==> src/rtl/versatile_fifo_mc_ram.sv <==
`default_nettype none
// ============================================================================
// Module      : versatile_fifo_mc_ram
// Description : Single-clock multi-channel FIFO. 2**CH_BITS logical queues
//               share one dual-port RAM split into equal per-channel regions.
//               Per-channel pointers, registered full/empty/almost-full flags
//               and per-channel flush.
//               Optional sticky overflow/underflow flags are enabled with the
//               macro VERSATILE_FIFO_MC_ERR_EN.
// Revision    : 1.0 - initial release
// ============================================================================
module versatile_fifo_mc_ram #(
    parameter int DATA_WIDTH  = 8,
    parameter int CH_BITS     = 2,
    parameter int ADDR_WIDTH  = 4,
    parameter int AFULL_LEVEL = 12
) (
    input  logic                    clk,
    input  logic                    rst,
    input  logic                    wr_en,
    input  logic [CH_BITS-1:0]      wr_ch,
    input  logic [DATA_WIDTH-1:0]   wr_d,
    input  logic                    rd_en,
    input  logic [CH_BITS-1:0]      rd_ch,
    output logic [DATA_WIDTH-1:0]   rd_q,
    output logic                    rd_valid,
    input  logic                    flush_en,
    input  logic [CH_BITS-1:0]      flush_ch,
    output logic [2**CH_BITS-1:0]   full,
    output logic [2**CH_BITS-1:0]   empty,
    output logic [2**CH_BITS-1:0]   afull
`ifdef VERSATILE_FIFO_MC_ERR_EN
    ,
    output logic [2**CH_BITS-1:0]   ovf,
    output logic [2**CH_BITS-1:0]   udf,
    input  logic                    err_clr
`endif
);

    localparam int c_NCH   = 2**CH_BITS;
    localparam int c_DEPTH = 2**ADDR_WIDTH;
    localparam int c_PW    = ADDR_WIDTH + 1;
    localparam int c_AW    = CH_BITS + ADDR_WIDTH;

    localparam logic [c_PW-1:0] c_ONE   = c_PW'(1);
    localparam logic [c_PW-1:0] c_MSB   = {1'b1, {ADDR_WIDTH{1'b0}}};
    localparam logic [c_PW-1:0] c_AFULL = c_PW'(AFULL_LEVEL);

    logic [DATA_WIDTH-1:0] r_mem [0:c_NCH*c_DEPTH-1];

    logic [c_PW-1:0]       r_wr_ptr [c_NCH];
    logic [c_PW-1:0]       r_rd_ptr [c_NCH];
    logic [c_NCH-1:0]      r_full;
    logic [c_NCH-1:0]      r_empty;
    logic [c_NCH-1:0]      r_afull;
    logic [DATA_WIDTH-1:0] r_rd_q;
    logic                  r_rd_valid;

    logic [c_PW-1:0]       w_wr_ptr_nxt [c_NCH];
    logic [c_PW-1:0]       w_rd_ptr_nxt [c_NCH];
    logic [c_PW-1:0]       w_occ_nxt    [c_NCH];
    logic [c_NCH-1:0]      w_wr_sel;
    logic [c_NCH-1:0]      w_rd_sel;
    logic [c_NCH-1:0]      w_fl_sel;
    logic [c_NCH-1:0]      w_full_nxt;
    logic [c_NCH-1:0]      w_empty_nxt;
    logic [c_NCH-1:0]      w_afull_nxt;
    logic                  w_wr_acc;
    logic                  w_rd_acc;
    logic [c_AW-1:0]       w_wr_addr;
    logic [c_AW-1:0]       w_rd_addr;

    // Acceptance looks only at flags registered at the start of the cycle,
    // so there is no same-cycle write-to-read bypass.
    assign w_wr_acc  = wr_en & ~r_full[wr_ch]  & ~(flush_en & (flush_ch == wr_ch));
    assign w_rd_acc  = rd_en & ~r_empty[rd_ch] & ~(flush_en & (flush_ch == rd_ch));
    assign w_wr_addr = {wr_ch, r_wr_ptr[wr_ch][ADDR_WIDTH-1:0]};
    assign w_rd_addr = {rd_ch, r_rd_ptr[rd_ch][ADDR_WIDTH-1:0]};

    for (genvar gi = 0; gi < c_NCH; gi++) begin : g_ch
        assign w_wr_sel[gi] = w_wr_acc & (wr_ch == CH_BITS'(gi));
        assign w_rd_sel[gi] = w_rd_acc & (rd_ch == CH_BITS'(gi));
        assign w_fl_sel[gi] = flush_en & (flush_ch == CH_BITS'(gi));

        assign w_wr_ptr_nxt[gi] = w_wr_sel[gi] ? r_wr_ptr[gi] + c_ONE : r_wr_ptr[gi];
        // Flush drains the channel by catching the read pointer up to the
        // (unchanged, since a same-cycle write is dropped) write pointer.
        assign w_rd_ptr_nxt[gi] = w_fl_sel[gi] ? r_wr_ptr[gi] :
                                  w_rd_sel[gi] ? r_rd_ptr[gi] + c_ONE : r_rd_ptr[gi];

        assign w_occ_nxt[gi]   = w_wr_ptr_nxt[gi] - w_rd_ptr_nxt[gi];
        assign w_empty_nxt[gi] = (w_wr_ptr_nxt[gi] == w_rd_ptr_nxt[gi]);
        assign w_full_nxt[gi]  = ((w_wr_ptr_nxt[gi] ^ w_rd_ptr_nxt[gi]) == c_MSB);
        assign w_afull_nxt[gi] = (w_occ_nxt[gi] >= c_AFULL);
    end

    // Shared RAM write port; contents are intentionally not reset.
    always_ff @(posedge clk) begin
        if (!rst && w_wr_acc) begin
            r_mem[w_wr_addr] <= wr_d;
        end
    end

    // Per-channel pointers and flags advance together on the same edge.
    always_ff @(posedge clk) begin
        if (rst) begin
            for (int i = 0; i < c_NCH; i++) begin
                r_wr_ptr[i] <= '0;
                r_rd_ptr[i] <= '0;
            end
            r_full  <= '0;
            r_empty <= '1;
            r_afull <= '0;
        end else begin
            for (int i = 0; i < c_NCH; i++) begin
                r_wr_ptr[i] <= w_wr_ptr_nxt[i];
                r_rd_ptr[i] <= w_rd_ptr_nxt[i];
            end
            r_full  <= w_full_nxt;
            r_empty <= w_empty_nxt;
            r_afull <= w_afull_nxt;
        end
    end

    // Registered read port: one cycle latency, data holds when idle.
    always_ff @(posedge clk) begin
        if (rst) begin
            r_rd_q     <= '0;
            r_rd_valid <= 1'b0;
        end else begin
            r_rd_valid <= w_rd_acc;
            if (w_rd_acc) begin
                r_rd_q <= r_mem[w_rd_addr];
            end
        end
    end

    assign rd_q     = r_rd_q;
    assign rd_valid = r_rd_valid;
    assign full     = r_full;
    assign empty    = r_empty;
    assign afull    = r_afull;

`ifdef VERSATILE_FIFO_MC_ERR_EN
    logic [c_NCH-1:0] r_ovf;
    logic [c_NCH-1:0] r_udf;
    logic [c_NCH-1:0] w_ovf_set;
    logic [c_NCH-1:0] w_udf_set;

    // Drops caused by a flush on the same channel are not errors.
    for (genvar gi = 0; gi < c_NCH; gi++) begin : g_err
        assign w_ovf_set[gi] = wr_en & (wr_ch == CH_BITS'(gi)) & r_full[gi]  & ~w_fl_sel[gi];
        assign w_udf_set[gi] = rd_en & (rd_ch == CH_BITS'(gi)) & r_empty[gi] & ~w_fl_sel[gi];
    end

    // Sticky error flags; a new event wins over a same-cycle clear.
    always_ff @(posedge clk) begin
        if (rst) begin
            r_ovf <= '0;
            r_udf <= '0;
        end else begin
            r_ovf <= (err_clr ? '0 : r_ovf) | w_ovf_set;
            r_udf <= (err_clr ? '0 : r_udf) | w_udf_set;
        end
    end

    assign ovf = r_ovf;
    assign udf = r_udf;
`endif

endmodule
`default_nettype wire

==> config.mk <==
export PLATFORM = ihp-sg13g2
export DESIGN_NAME = versatile_fifo_mc_ram
export DESIGN_NICKNAME = d
export VERILOG_FILES = /design/src/rtl/versatile_fifo_mc_ram.sv
export SDC_FILE = /design/constraint.sdc
export NUM_CORES = 1
export LEC_CHECK = 0
export ABC_AREA = 1
export BUFFER_PORTS_ARGS = -buffer_cell sg13g2_buf_1
export CORE_ASPECT_RATIO = 2
export CORE_UTILIZATION = 65
export CTS_BUF_LIST = sg13g2_buf_2
export DETAILED_ROUTE_END_ITERATION = 12
export GPL_TIMING_DRIVEN = 0
export PLACE_DENSITY = 0.86
export SETUP_SLACK_MARGIN = 0.1
export SKIP_LAST_GASP = 1
export SYNTH_ARGS = -nofsm -noshare
export SYNTH_HDL_FRONTEND = slang
export SYNTH_SLANG_ARGS = --single-unit
==> constraint.sdc <==
create_clock -name clk -period 4.6 [get_ports clk]
set_input_delay 0.69 -clock clk [delete_from_list [all_inputs] [get_ports clk]]
set_output_delay 0.69 -clock clk [all_outputs]
set_load 0.01 [all_outputs]
After elaboration in Yosys (flattened, before gate mapping)
Memory sizes are Yosys's and may differ from the RTL's. A register that Yosys moved wholly into a read port is not among the register bits.
Cells that the tools add are included.
{"block": "word_totals", "ff_bits": 13, "ramBits": 552, "in_bits": 19, "out_inout_bits": 21, "elab_cells": 112, "mem_count": 3}
{"block": "op_classes", "add_sub_neg": 12, "magnitude_cmp": 6, "eq_ne": 19, "n_mux": 29, "bitwise_logic": 34, "reduce_logical": 5}
{"name": "r_mem", "words": 64, "width": 8, "read_ports": 1, "rd_ports_with_merged_regs": 1, "wr": 1, "line": "49", "source": "logic [DATA_WIDTH-1:0] r_mem [0:c_NCH*c_DEPTH-1];"}
{"name": "r_rd_ptr", "words": 4, "width": 5, "read_ports": 5, "rd_ports_with_merged_regs": 0, "wr": 4, "line": "52", "source": "logic [c_PW-1:0] r_rd_ptr [c_NCH];"}
{"name": "r_wr_ptr", "words": 4, "width": 5, "read_ports": 5, "rd_ports_with_merged_regs": 0, "wr": 4, "line": "51", "source": "logic [c_PW-1:0] r_wr_ptr [c_NCH];"}
{"operator": "2-to-1 mux 5 bit", "count": 20}
{"operator": "adder 5 x 1 -> 5 bit (second input constant)", "count": 8}
{"operator": "equality test 5 bit", "count": 4}
{"operator": "equality test 5 bit (second input constant)", "count": 4}
{"operator": "greater-or-equal comparator 5 x 4 -> 1 bit (second input constant)", "count": 4}
{"operator": "subtractor 5 bit", "count": 4}
{"operator": "XOR 5 bit", "count": 4}
{"operator": "bitwise AND 1 bit", "count": 18}
{"operator": "equality test 2 bit (second input constant)", "count": 6}
{"operator": "OR 1 bit", "count": 8}
{"operator": "2-to-1 mux 1 bit", "count": 7}
{"operator": "equality test 2 x 1 -> 1 bit (second input constant)", "count": 3}
{"operator": "zero test 2 bit", "count": 3}
{"operator": "< comparator 2 x 3 -> 1 bit (second input constant)", "count": 2}
{"operator": "binary-select mux 1 bit (select 2 bit)", "count": 2}
{"operator": "equality test 2 bit", "count": 2}
{"operator": "NOT 1 bit", "count": 4}
{"operator": "logical AND 1 bit", "count": 1}
{"operator": "zero test 1 bit", "count": 1}

Logic depth before layout (Yosys ltp)
Gate-level depths: netlist of the first run.
{"block": "depth", "word_depth": 10, "depth_mapped": 22, "depth_no_buf": 19}

Worst setup path after synthesis of the first run
OpenSTA, ideal clock, no wires.
{"block": "synth_timing", "path_type": "input to register", "start": "input port wr_ch[1]", "end": "register r_afull[0], in the netlist afull[0]", "setup_ns": 0.125, "t_arrival_ns": 2.065, "t_required_ns": 4.475, "slack_ns": 2.410, "stages": 18, "path_buffers": 4, "cell_sequence": "buf_16 > inv_8 > nand2_2 > buf_8 > nor2b_2 > nor3_2 > nand2_2 > buf_8 > nor2_2 > nand2_2 > nor2_2 > nand3_1 > and2_1 > buf_4 > xnor2_1 > xnor2_1 > nand3_1 > a21oi_2"}
{"block": "synth_via", "elab_chain_cells": 9, "elab_cells_between_ends": 13, "cone_classes": "add/sub: 1; order compare: 1; eq/ne: 1; mux: 3; bitwise: 6; reduce/logical: 1"}
{"item": "from (decl)", "line": "21", "source": "input logic [CH_BITS-1:0] wr_ch,"}
{"item": "binary-select mux 1 bit (select 2 bit)", "line": "75", "source": "assign w_wr_acc = wr_en & ~r_full[wr_ch] & ~(flush_en & (flush_ch == wr_ch));"}
{"item": "2-to-1 mux 1 bit (not written as such)", "line": "75"}
{"item": "NOT 1 bit", "line": "75"}
{"item": "bitwise AND 1 bit (2 in series)", "line": "75"}
{"item": "bitwise AND 1 bit (*)", "line": "81", "source": "assign w_wr_sel[gi] = w_wr_acc & (wr_ch == CH_BITS'(gi));"}
{"item": "2-to-1 mux 5 bit (*)", "line": "85", "source": "assign w_wr_ptr_nxt[gi] = w_wr_sel[gi] ? r_wr_ptr[gi] + c_ONE : r_wr_ptr[gi];"}
{"item": "subtractor 5 bit (*)", "line": "91", "source": "assign w_occ_nxt[gi] = w_wr_ptr_nxt[gi] - w_rd_ptr_nxt[gi];"}
{"item": "greater-or-equal comparator 5 x 4 -> 1 bit (*)", "line": "94", "source": "assign w_afull_nxt[gi] = (w_occ_nxt[gi] >= c_AFULL);"}
{"item": "to (signal assigned)", "line": "121", "source": "r_afull <= w_afull_nxt;"}
{"item": "to (decl)", "line": "55", "source": "logic [c_NCH-1:0] r_afull;"}
Mark *: on every way between the ends. The rest lies on a longest branch, timed or not. The select of a mux whose other input is x is not followed.
A chain may end at the register's enable or synchronous reset.

Worst setup path in the final report of the first run
{"block": "layout_timing", "start": "input port rd_ch[1]", "end": "register r_rd_q[1], in the netlist rd_q[1] (read register of r_mem)"}
{"block": "layout_via", "elab_chain_cells": 5, "elab_cells_between_ends": 9, "cone_classes": "eq/ne: 1; mux: 2; bitwise: 5; memory: 1"}
{"item": "from (decl)", "line": "24", "source": "input logic [CH_BITS-1:0] rd_ch,"}
{"item": "binary-select mux 1 bit (select 2 bit)", "line": "76", "source": "assign w_rd_acc = rd_en & ~r_empty[rd_ch] & ~(flush_en & (flush_ch == rd_ch));"}
{"item": "2-to-1 mux 1 bit (not written as such)", "line": "76"}
{"item": "NOT 1 bit", "line": "76"}
{"item": "bitwise AND 1 bit (2 in series)", "line": "76"}
{"item": "to (decl)", "line": "56", "source": "logic [DATA_WIDTH-1:0] r_rd_q;"}
Several ways; a longest one is shown, not always the timed one. The select of a mux whose other input is x is not followed.

==> flow_summary.toml, run 1 <==
[global_route]
track_usage_pct = 21.3
grt_pass1_wl_um = 233000
grt_pass1_vias = 26400
grt_max_degree = 17
grt_antenna_before_repair = 0
grt.overflow.total = 0

[floorplanning]
die_x_um = 237
die_area_um2 = 104000
coreArea_um2 = 80600
rows = 106
initial_core_util_pct = 65.5
die_y_um = 438
pin_count = 40
tap_cells = 0

[run_status]
status = "finished with violations"
violations = "fanout limit"

[critical_path]
criticalPathCategory = "in -> reg"
reg2regPathDepth = 18
crit_chain = "buf_8, nand2_1, buf_8, buf_1, nor2_1, inv_1, nand2_1, nor3_2, inv_1, buf_4, buf_1, buf_4, buf_1, buf_4, buf_1, buf_4, buf_1, a21oi_1, o21ai_1, nand3_1, nand3_1, nand2_1, a21oi_1"
r2r-start = "r_rd_ptr[2][0]"
start_kind = "primary input"
r2r-end = "rd_q[1]"
crit_fanout = 8
end_kind = "flip-flop"
cp_slowest_stage_delay_ns = 0.33
cp.arrival_ns = 4.35
rrSetupSlack_ns = 0.91
cp_common_cell = "buf_1"
cp_slowest_cell = "buf_1"
critPathRequiredTime_ns = 5.12

[sta]
min_period_over_period_pct = 83.2
fmax_mhz = 261
tightest_slew_ns = 0.679
holdWs_ns = 0.296
fin_skew_ns = 0.0469
setup_viol = 0
tns_ns = 0
min_period_ns = 3.83
maxSlewHeadroom_pct = 72.9
rsz0062_at_grt = "false"
fanout_violations = 1
hold_violations = 0
slew_viol_final = 0

[detailed_routing]
routed_wirelength_um = 171000
drc = 0
vias = 30000
ant_nets = 0
viasPerCell = 6.64
drtPass1Iterations = 5
wire_per_inst_um = 37.9
drtIter0Drc = 4241

[pwr]
p_leak_uw = 1.49
power_uw = 10000
p_per_area_nw_per_um2 = 164
ir_drop_mv = 3.70

[run]
drv_cap = 0

[logic_synthesis]
synthMuxAreaShare_pct = 0
synth-xor-area-share_pct = 0.852
syn_area_um2 = 52800
synth_cell_type_count = 36
ys_seq_elements = 573
synthSimpleGateAreaFrac_pct = 19.0
post_synth.cell_area_avg_um2 = 15.3
yosysWarnings = 1
synth_compound_area_share_pct = 18.6
ys_seq_area_share_pct = 53.2
synth_comb_area_leader = "simple AND/OR/NAND/NOR gates"
synthCells = 3445

[clocking]
postCtsSetupBuffers = 0
cts.clk_slew.worst_paths_ns = 0.06
cts_buffer_depth = 4
post_cts_resize_count = 0
cts_tree = "built"
cts_sinks = 573
cts_inserted_buffers = 165
cts-root-buf = "buf_2"
ctsHoldBuffers = 0
clkLatencyLatePin_ns = 0.68
cts_max_level = 5

[placement]
hpwlAfterDp_um = 139000
port_buffers = 33
gp_congestion = 0.632
dp_cells = 4288

[final_layout]
area_growth_pct = 15.3
diodes = 0
finish.utilization_pct = 75.5
final_cell_mix = "730 x nand2_1, 717 x o21ai_1, 573 x dfrbpq_1, 573 x tiehi, 438 x buf_1"
final_cells = 4521
drive_gt1_share_pct = 9.64
n_fill_cell = 3755
final_nets = 4474
final_common_cell = "nand2_1"

[min_path]
min_to = "r_mem[28][1]"
hold_path_startpoint = "r_mem[28][1]"
hold_class = "reg -> reg"
min_delay_path_depth = 2
## through the flow
| step | instance area (µm²) | worst slack, ns |
|---|---|---|
| 6_report | 60800 | 0.771 |
| 5_1_grt | 60800 | 0.761 |
| 4_1_cts | 60800 | 0.974 |
| 3_5_place_dp | 58900 | 0.325 |
| 3_3_place_gp | 57200 | 1.49 |
| 2_1_floorplan | 56900 | 2.41 |
## final cells by class
cell class	instances	area, µm²	area share (%)
plain buffers	343	3280	5.39
clock buffers	177	1610	2.64
clock inverters	56	328	0.540
inverters	195	1110	1.82
multi-input cells	2333	20300	33.4
flip-flops and latches	573	28100	46.1
tie cells	573	4160	6.83
repair buffers	271	1970	3.23
## per-layer routing
| layer | wire length [µm] | vias to the layer above | GRT usage, % |
|---|---|---|---|
| Metal5 | 2190 | - | 0.237 |
| Metal4 | 48100 | 369 | 15.4 |
| Metal3 | 53500 | 2969 | 24.0 |
| Metal2 | 67600 | 13400 | 49.4 |
| Metal1 | - | 13300 | - |
## Yosys cell counts
cell type / instances / area [µm²]
a21o_1: 58 / 737
a21oi_1: 250 / 2270
a21oi_2: 3 / 43.5
a221oi_1: 4 / 58.1
a22oi_1: 21 / 228
and2_1: 14 / 127
and3_1: 4 / 50.8
buf_1: 167 / 1210
buf_16: 3 / 136
buf_2: 130 / 1180
buf_4: 29 / 421
buf_8: 14 / 330
dfrbpq_1: 573 / 28100
inv_1: 182 / 991
inv_2: 8 / 58.1
inv_4: 4 / 43.5
inv_8: 1 / 18.1
nand2_1: 730 / 5300
nand2_2: 24 / 261
nand2b_1: 114 / 1030
nand2b_2: 1 / 14.5
nand3_1: 192 / 1740
nand3b_1: 1 / 12.7
nand4_1: 9 / 98.0
nor2_1: 105 / 762
nor2_2: 12 / 131
nor2b_1: 7 / 63.5
nor2b_2: 6 / 76.2
nor3_1: 16 / 145
nor3_2: 8 / 131
nor4_2: 3 / 65.3
o21ai_1: 717 / 6500
or2_1: 3 / 27.2
tiehi: 1 / 7.26
xnor2_1: 27 / 392
xor2_1: 4 / 58.1
## report_power, final
group | internal [µW] | total (µW) | switching, µW
logic | 251 | 909 | 657
clock network | 804 | 2140 | 1330
registers | 6890 | 6950 | 62.7
## critical path: cells and delay by family
kind / cells / cell delay (ns)
buf+inv: 13 / 2.31
compound gates: 3 / 0.45
simple gates: 7 / 0.88
## kinds of logic after synthesis
kind of cell / Yosys count
compound gates: 1053
xor+xnor: 31
other cells: 1
flops: 573
simple gates: 1249
buf+inv: 538
## sequential cells by signal, summed over array words and instances, names as in the netlist
name / count
afull: 4
rd_valid: 1
r_mem: 512
rd_q: 8
empty: 4
r_rd_ptr: 20
r_wr_ptr: 20
full: 4
## how the worst max path moves through the flow
stage,startpoint,to,slack (ns)
CTS,rd_ch[1],rd_q[4],0.97
finish,rd_ch[1],rd_q[1],0.77
global route,rd_ch[1],rd_q[1],0.76
global placement,rd_ch[1],rd_q[0],1.49
floorplan,wr_ch[1],afull[0],2.41
detailed placement,rd_ch[1],rd_q[4],0.32
(Power assumes the default switching activity.)
==> inputs of run 2 (changes only) <==
--- a/config.mk
+++ b/config.mk
@@ -8,11 +8,11 @@
 export ABC_AREA = 1
 export BUFFER_PORTS_ARGS = -buffer_cell sg13g2_buf_1
 export CORE_ASPECT_RATIO = 2
-export CORE_UTILIZATION = 65
+export CORE_UTILIZATION = 63
 export CTS_BUF_LIST = sg13g2_buf_2
 export DETAILED_ROUTE_END_ITERATION = 12
 export GPL_TIMING_DRIVEN = 0
-export PLACE_DENSITY = 0.86
+export PLACE_DENSITY = 0.83
 export SETUP_SLACK_MARGIN = 0.1
 export SKIP_LAST_GASP = 1
 export SYNTH_ARGS = -nofsm -noshare
==> constraint.sdc (replaced) <==
create_clock -name clk -period 3.9 [get_ports clk]
set_input_delay 0.585 -clock clk [delete_from_list [all_inputs] [get_ports clk]]
set_output_delay 0.585 -clock clk [all_outputs]
set_load 0.01 [all_outputs]
==> flow_summary.toml, run 2 (same netlist as run 1, synthesis figures left out) <==
[run_status]
violations = "fanout limit"
status = "finished with violations"

[global_route]
gr-usage-metal4_pct = 13.8
gr-usage-metal2_pct = 51.2
grt_pass1_vias = 26700
track_usage_pct = 21.0
grt_max_degree = 17
grt_pass1_wl_um = 234000
globalRoute.busiestLayer = "Metal2"
grt_use_metal3_pct = 23.2
grt.overflow.total = 0
grt_antenna_before_repair = 1

[detailed_routing]
wl_metal4_um = 46200
metal3_length_um = 54500
routed_wirelength_um = 173000
drtIter0Drc = 4133
drtPass1Iterations = 6
ant_nets = 0
viasPerCell = 6.69
wl_metal2_um = 69800
drc = 0
vias = 30200
wire_per_inst_um = 38.3

[final_layout]
final_cells = 4507
reg_top3 = "r_mem (512), r_rd_ptr (20), r_wr_ptr (20)"
top_register = "r_mem"
finish.utilization_pct = 73.6
final_common_cell = "nand2_1"
final_cell_mix = "730 x nand2_1, 717 x o21ai_1, 573 x dfrbpq_1, 573 x tiehi, 438 x buf_1"
final_nets = 4476
drive_gt1_share_pct = 9.43
largest_reg_flops = 512
fin_area_um2 = 60800
n_fill_cell = 4049
area_growth_pct = 15.1

[sta]
fmax_mhz = 261
min_period_ns = 3.83
tns_ns = 0
setup_viol = 0
hold_violations = 0
tightest_slew_ns = 0.698
holdWs_ns = 0.224
rsz0062_at_grt = "false"
maxSlewHeadroom_pct = 72.2
min_period_over_period_pct = 98.1
slew_viol_final = 0
fin_skew_ns = 0.0748
fanout_violations = 1

[critical_path]
criticalPathCategory = "in -> reg"
critPathRequiredTime_ns = 4.43
end_kind = "flip-flop"
reg2regPathDepth = 20
cp.arrival_ns = 4.35
crit_fanout = 8
start_kind = "primary input"

[placement]
port_buffers = 33
gp_congestion = 0.613
dp_cells = 4288
hpwlAfterDp_um = 140000
dpl_cell_area_um2 = 58900

[clocking]
postCtsSetupBuffers = 0
cts_buffer_depth = 4
cts_max_level = 5
cts_sinks = 573
clkLatencyLatePin_ns = 0.69
cts_inserted_buffers = 167
post_cts_resize_count = 0
cts-root-buf = "buf_2"
ctsHoldBuffers = 0
cts.clk_slew.worst_paths_ns = 0.06
cts_tree = "built"

[floorplanning]
rows = 107
initial_core_util_pct = 64.0
tap_cells = 0
die_area_um2 = 107000
coreArea_um2 = 82500
die_y_um = 444
die_x_um = 240
pin_count = 40

[min_path]
hold_class = "in -> reg"
min_delay_path_depth = 3

[pwr]
p_sw_uw = 2380
p_leak_uw = 1.58
internal_power_uw = 9360
comb_power_share_pct = 9.1
ir_drop_mv = 6.12
p_per_area_nw_per_um2 = 193
p_clk_share_pct = 21.0
swShare_pct = 20.3
seqPwrFrac_pct = 69.9

[run]
drv_cap = 0
==> run 2: cell count changes in the layout (fill, tap and decap cells not counted) <==
| cell | change |
|---|---|
| inv_1 | -4 |
| antennanp | +1 |
| inv_2 | -11 |
==> run 2: worst paths after layout <==
kind | start | end | slack [ns]
max | rd_ch[1] | rd_q[2] | 0.07
min | rst | rd_valid | 0.22
max reg2reg | r_rd_ptr[3][0] | rd_q[2] | 0.35
min reg2reg | r_mem[49][1] | r_mem[49][1] | 0.29
==> run 2: per-layer routing <==
layer | part of all wire, % | up-vias
Metal1 | - | 13300
Metal2 | 40 | 13700
Metal3 | 32 | 2926
Metal4 | 27 | 299
Metal5 | 1.2 | -
==> run 2: power groups by stage <==
stage | Sequential [µW] | Combinational (µW) | Clock, µW
after floorplan | 8320 | 570 | 0
after global placement | 8340 | 901 | 0
after detailed placement | 8350 | 1000 | 0
after CTS | 8200 | 1010 | 2370
after global routing | 8200 | 1120 | 2640
final | 8200 | 1070 | 2470
==> run 2: critical path: stages <==
cell,delay [ns]
buf_8,0.06
nand2_1,0.08
buf_8,0.10
buf_1,0.24
nor2_1,0.10
inv_1,0.17
nand2_1,0.08
nor3_2,0.07
inv_1,0.06
buf_4,0.11
buf_1,0.23
buf_4,0.19
buf_1,0.27
buf_4,0.20
buf_1,0.24
buf_4,0.22
buf_1,0.36
a21oi_1,0.15
o21ai_1,0.20
nand3_1,0.22
nand3_1,0.16
nand2_1,0.14
a21oi_1,0.09
==> run 2: area by class of cell <==
| type | instances | area (µm²) | share of cell area, % |
|---|---|---|---|
| Inverter | 195 | 1110 | 1.83 |
| Multi-Input combinational cell | 2333 | 20300 | 33.5 |
| Sequential cell | 573 | 28100 | 46.2 |
| Antenna cell | 1 | 5.44 | 0.00896 |
| Clock inverter | 41 | 227 | 0.373 |
| Buffer | 343 | 3280 | 5.40 |
| Clock buffer | 177 | 1610 | 2.64 |
| Timing Repair Buffer | 271 | 1970 | 3.24 |
| Tie cell | 573 | 4160 | 6.85 |
==> run 2: through the flow <==
step                      power (µW)  worst slack [ns]
after floorplan                 8890              1.81
after global routing           12000             0.137
final                          11700            0.0738
after global placement          9240             0.819
after CTS                      11600             0.286
after detailed placement        9350            -0.381
==> inputs of run 3 (changes only) <==
--- a/config.mk
+++ b/config.mk
@@ -8,11 +8,11 @@
 export ABC_AREA = 1
 export BUFFER_PORTS_ARGS = -buffer_cell sg13g2_buf_1
 export CORE_ASPECT_RATIO = 2
-export CORE_UTILIZATION = 63
+export CORE_UTILIZATION = 55
 export CTS_BUF_LIST = sg13g2_buf_2
 export DETAILED_ROUTE_END_ITERATION = 12
 export GPL_TIMING_DRIVEN = 0
-export PLACE_DENSITY = 0.83
+export PLACE_DENSITY = 0.74
 export SETUP_SLACK_MARGIN = 0.1
 export SKIP_LAST_GASP = 1
 export SYNTH_ARGS = -nofsm -noshare
==> flow_summary.toml, run 3 (same netlist as run 1, synthesis figures left out) <==
[placement]
gp_congestion = 0.625
port_buffers = 33
hpwlAfterDp_um = 144000

[final_layout]
reg_top3 = "r_mem (512), r_rd_ptr (20), r_wr_ptr (20)"
drive_gt1_share_pct = 9.56
area_growth_pct = 15.1
seq_area_um2 = 28100
top_register = "r_mem"
diodes = 0
final_common_cell = "nand2_1"
final_nets = 4477
largest_reg_flops = 512
final_cell_mix = "730 x nand2_1, 717 x o21ai_1, 573 x dfrbpq_1, 573 x tiehi, 438 x buf_1"
multi_input_area_um2 = 20300
n_fill_cell = 5110

[clocking]
ctsHoldBuffers = 0
clkLatencyLatePin_ns = 0.68
cts_max_level = 5
cts_tree = "built"
post_cts_resize_count = 0
cts_sinks = 573
cts-root-buf = "buf_2"
cts_buffer_depth = 4
cts.clk_slew.worst_paths_ns = 0.06
postCtsSetupBuffers = 0
cts_inserted_buffers = 168

[detailed_routing]
drtIter0Drc = 4072
wire_per_inst_um = 39.5
vias = 29600
drc = 0
drtPass1Iterations = 8
ant_nets = 0
viasPerCell = 6.57
routed_wirelength_um = 178000

[global_route]
grt_max_degree = 17
grt_pass1_wl_um = 239000
grt_antenna_before_repair = 0
grt.overflow.total = 0
grt_pass1_vias = 26100
track_usage_pct = 19.1

[sta]
maxSlewHeadroom_pct = 74.0
slew_viol_final = 0
fmax_mhz = 259
fanout_violations = 1
tightest_slew_ns = 0.652
min_period_over_period_pct = 99.0
hold_violations = 0
tns_ns = 0
fin_skew_ns = 0.0461
rsz0062_at_grt = "false"
min_period_ns = 3.86
setup_viol = 0
holdWs_ns = 0.218

[floorplanning]
coreArea_um2 = 94900
die_y_um = 473
tap_cells = 0
die_area_um2 = 120000
die_x_um = 254
rows = 115
pin_count = 40
initial_core_util_pct = 55.6

[pwr]
swShare_pct = 20.5
p_sw_uw = 2420
internal_power_uw = 9360
seqPwrFrac_pct = 69.6
p_leak_uw = 2.35
comb_power_share_pct = 9.2
p_per_area_nw_per_um2 = 194
p_clk_share_pct = 21.2
power_uw = 11800
ir_drop_mv = 4.98

[run_status]
violations = "fanout limit"
status = "finished with violations"

[critical_path]
start_kind = "primary input"
cp.arrival_ns = 4.40
criticalPathCategory = "in -> reg"
end_kind = "flip-flop"
critPathRequiredTime_ns = 4.44
crit_fanout = 8

[min_path]
hold_class = "in -> reg"

[run]
drv_cap = 0
run 3: cell count changes in the layout (fill, tap and decap cells not counted), sizes merged:
cell / delta
inv: +2
antennanp: -1
run 3: layout make-up:
cell class	count	share of cell area [%]
clock inverters	43	0.415
multi-input cells	2333	33.5
tie cells	573	6.84
plain buffers	343	5.39
inverters	195	1.83
flip-flops and latches	573	46.2
clock buffers	177	2.64
repair buffers	271	3.24
run 3: worst max-delay path, stage by stage:
cell and delay, ns:
buf_8 0.06, nand2_1 0.07, buf_8 0.10, buf_1 0.22, nor2_1 0.09, inv_1 0.14, nand2_1 0.07, nor3_2 0.06
inv_1 0.06, buf_4 0.11, buf_1 0.26, buf_4 0.20, buf_1 0.29, buf_4 0.21, buf_1 0.24, buf_4 0.24
buf_1 0.34, a21oi_1 0.22, o21ai_1 0.15, nand3_1 0.23, nand3_1 0.19, nand2_1 0.15, a21oi_1 0.08
run 3: power groups by stage:
stage / logic, µW / registers, µW / clock network, µW
final: 1080 / 8200 / 2490
after global routing: 1140 / 8200 / 2670
after CTS: 1030 / 8210 / 2400
after detailed placement: 1030 / 8350 / 0
after global placement: 921 / 8350 / 0
after floorplan: 570 / 8320 / 0
run 3: stage by stage:
step | setup slack (ns) | util [%] | std cells | area [µm²]
3_5_place_dp | -0.382 | 62.1 | 4288 | 58900
5_1_grt | 0.138 | 64.0 | 4508 | 60800
4_1_cts | 0.293 | 64.0 | 4508 | 60800
2_1_floorplan | 1.81 | - | 4017 | 56900
3_3_place_gp | 0.766 | 60.2 | 4050 | 57200
6_report | 0.0374 | 64.0 | 4508 | 60800
run 3: final timing paths:
check	from	endpoint	slack, ns	cells past startpoint
max	rd_ch[1]	rd_q[1]	0.04	23
min	wr_d[7]	r_mem[3][7]	0.22	4
max reg2reg	r_rd_ptr[2][0]	rd_q[1]	0.18	18
min reg2reg	r_mem[15][1]	r_mem[15][1]	0.30	2
run 3: routing by layer:
metal / vias up / GRT usage [%] / wire length, µm
Metal3: 2620 / 21.5 / 57100
Metal1: 13300 / - / -
Metal2: 13600 / 47.2 / 74800
Metal4: 166 / 11.7 / 45100
Metal5: - / 0.0430 / 1030
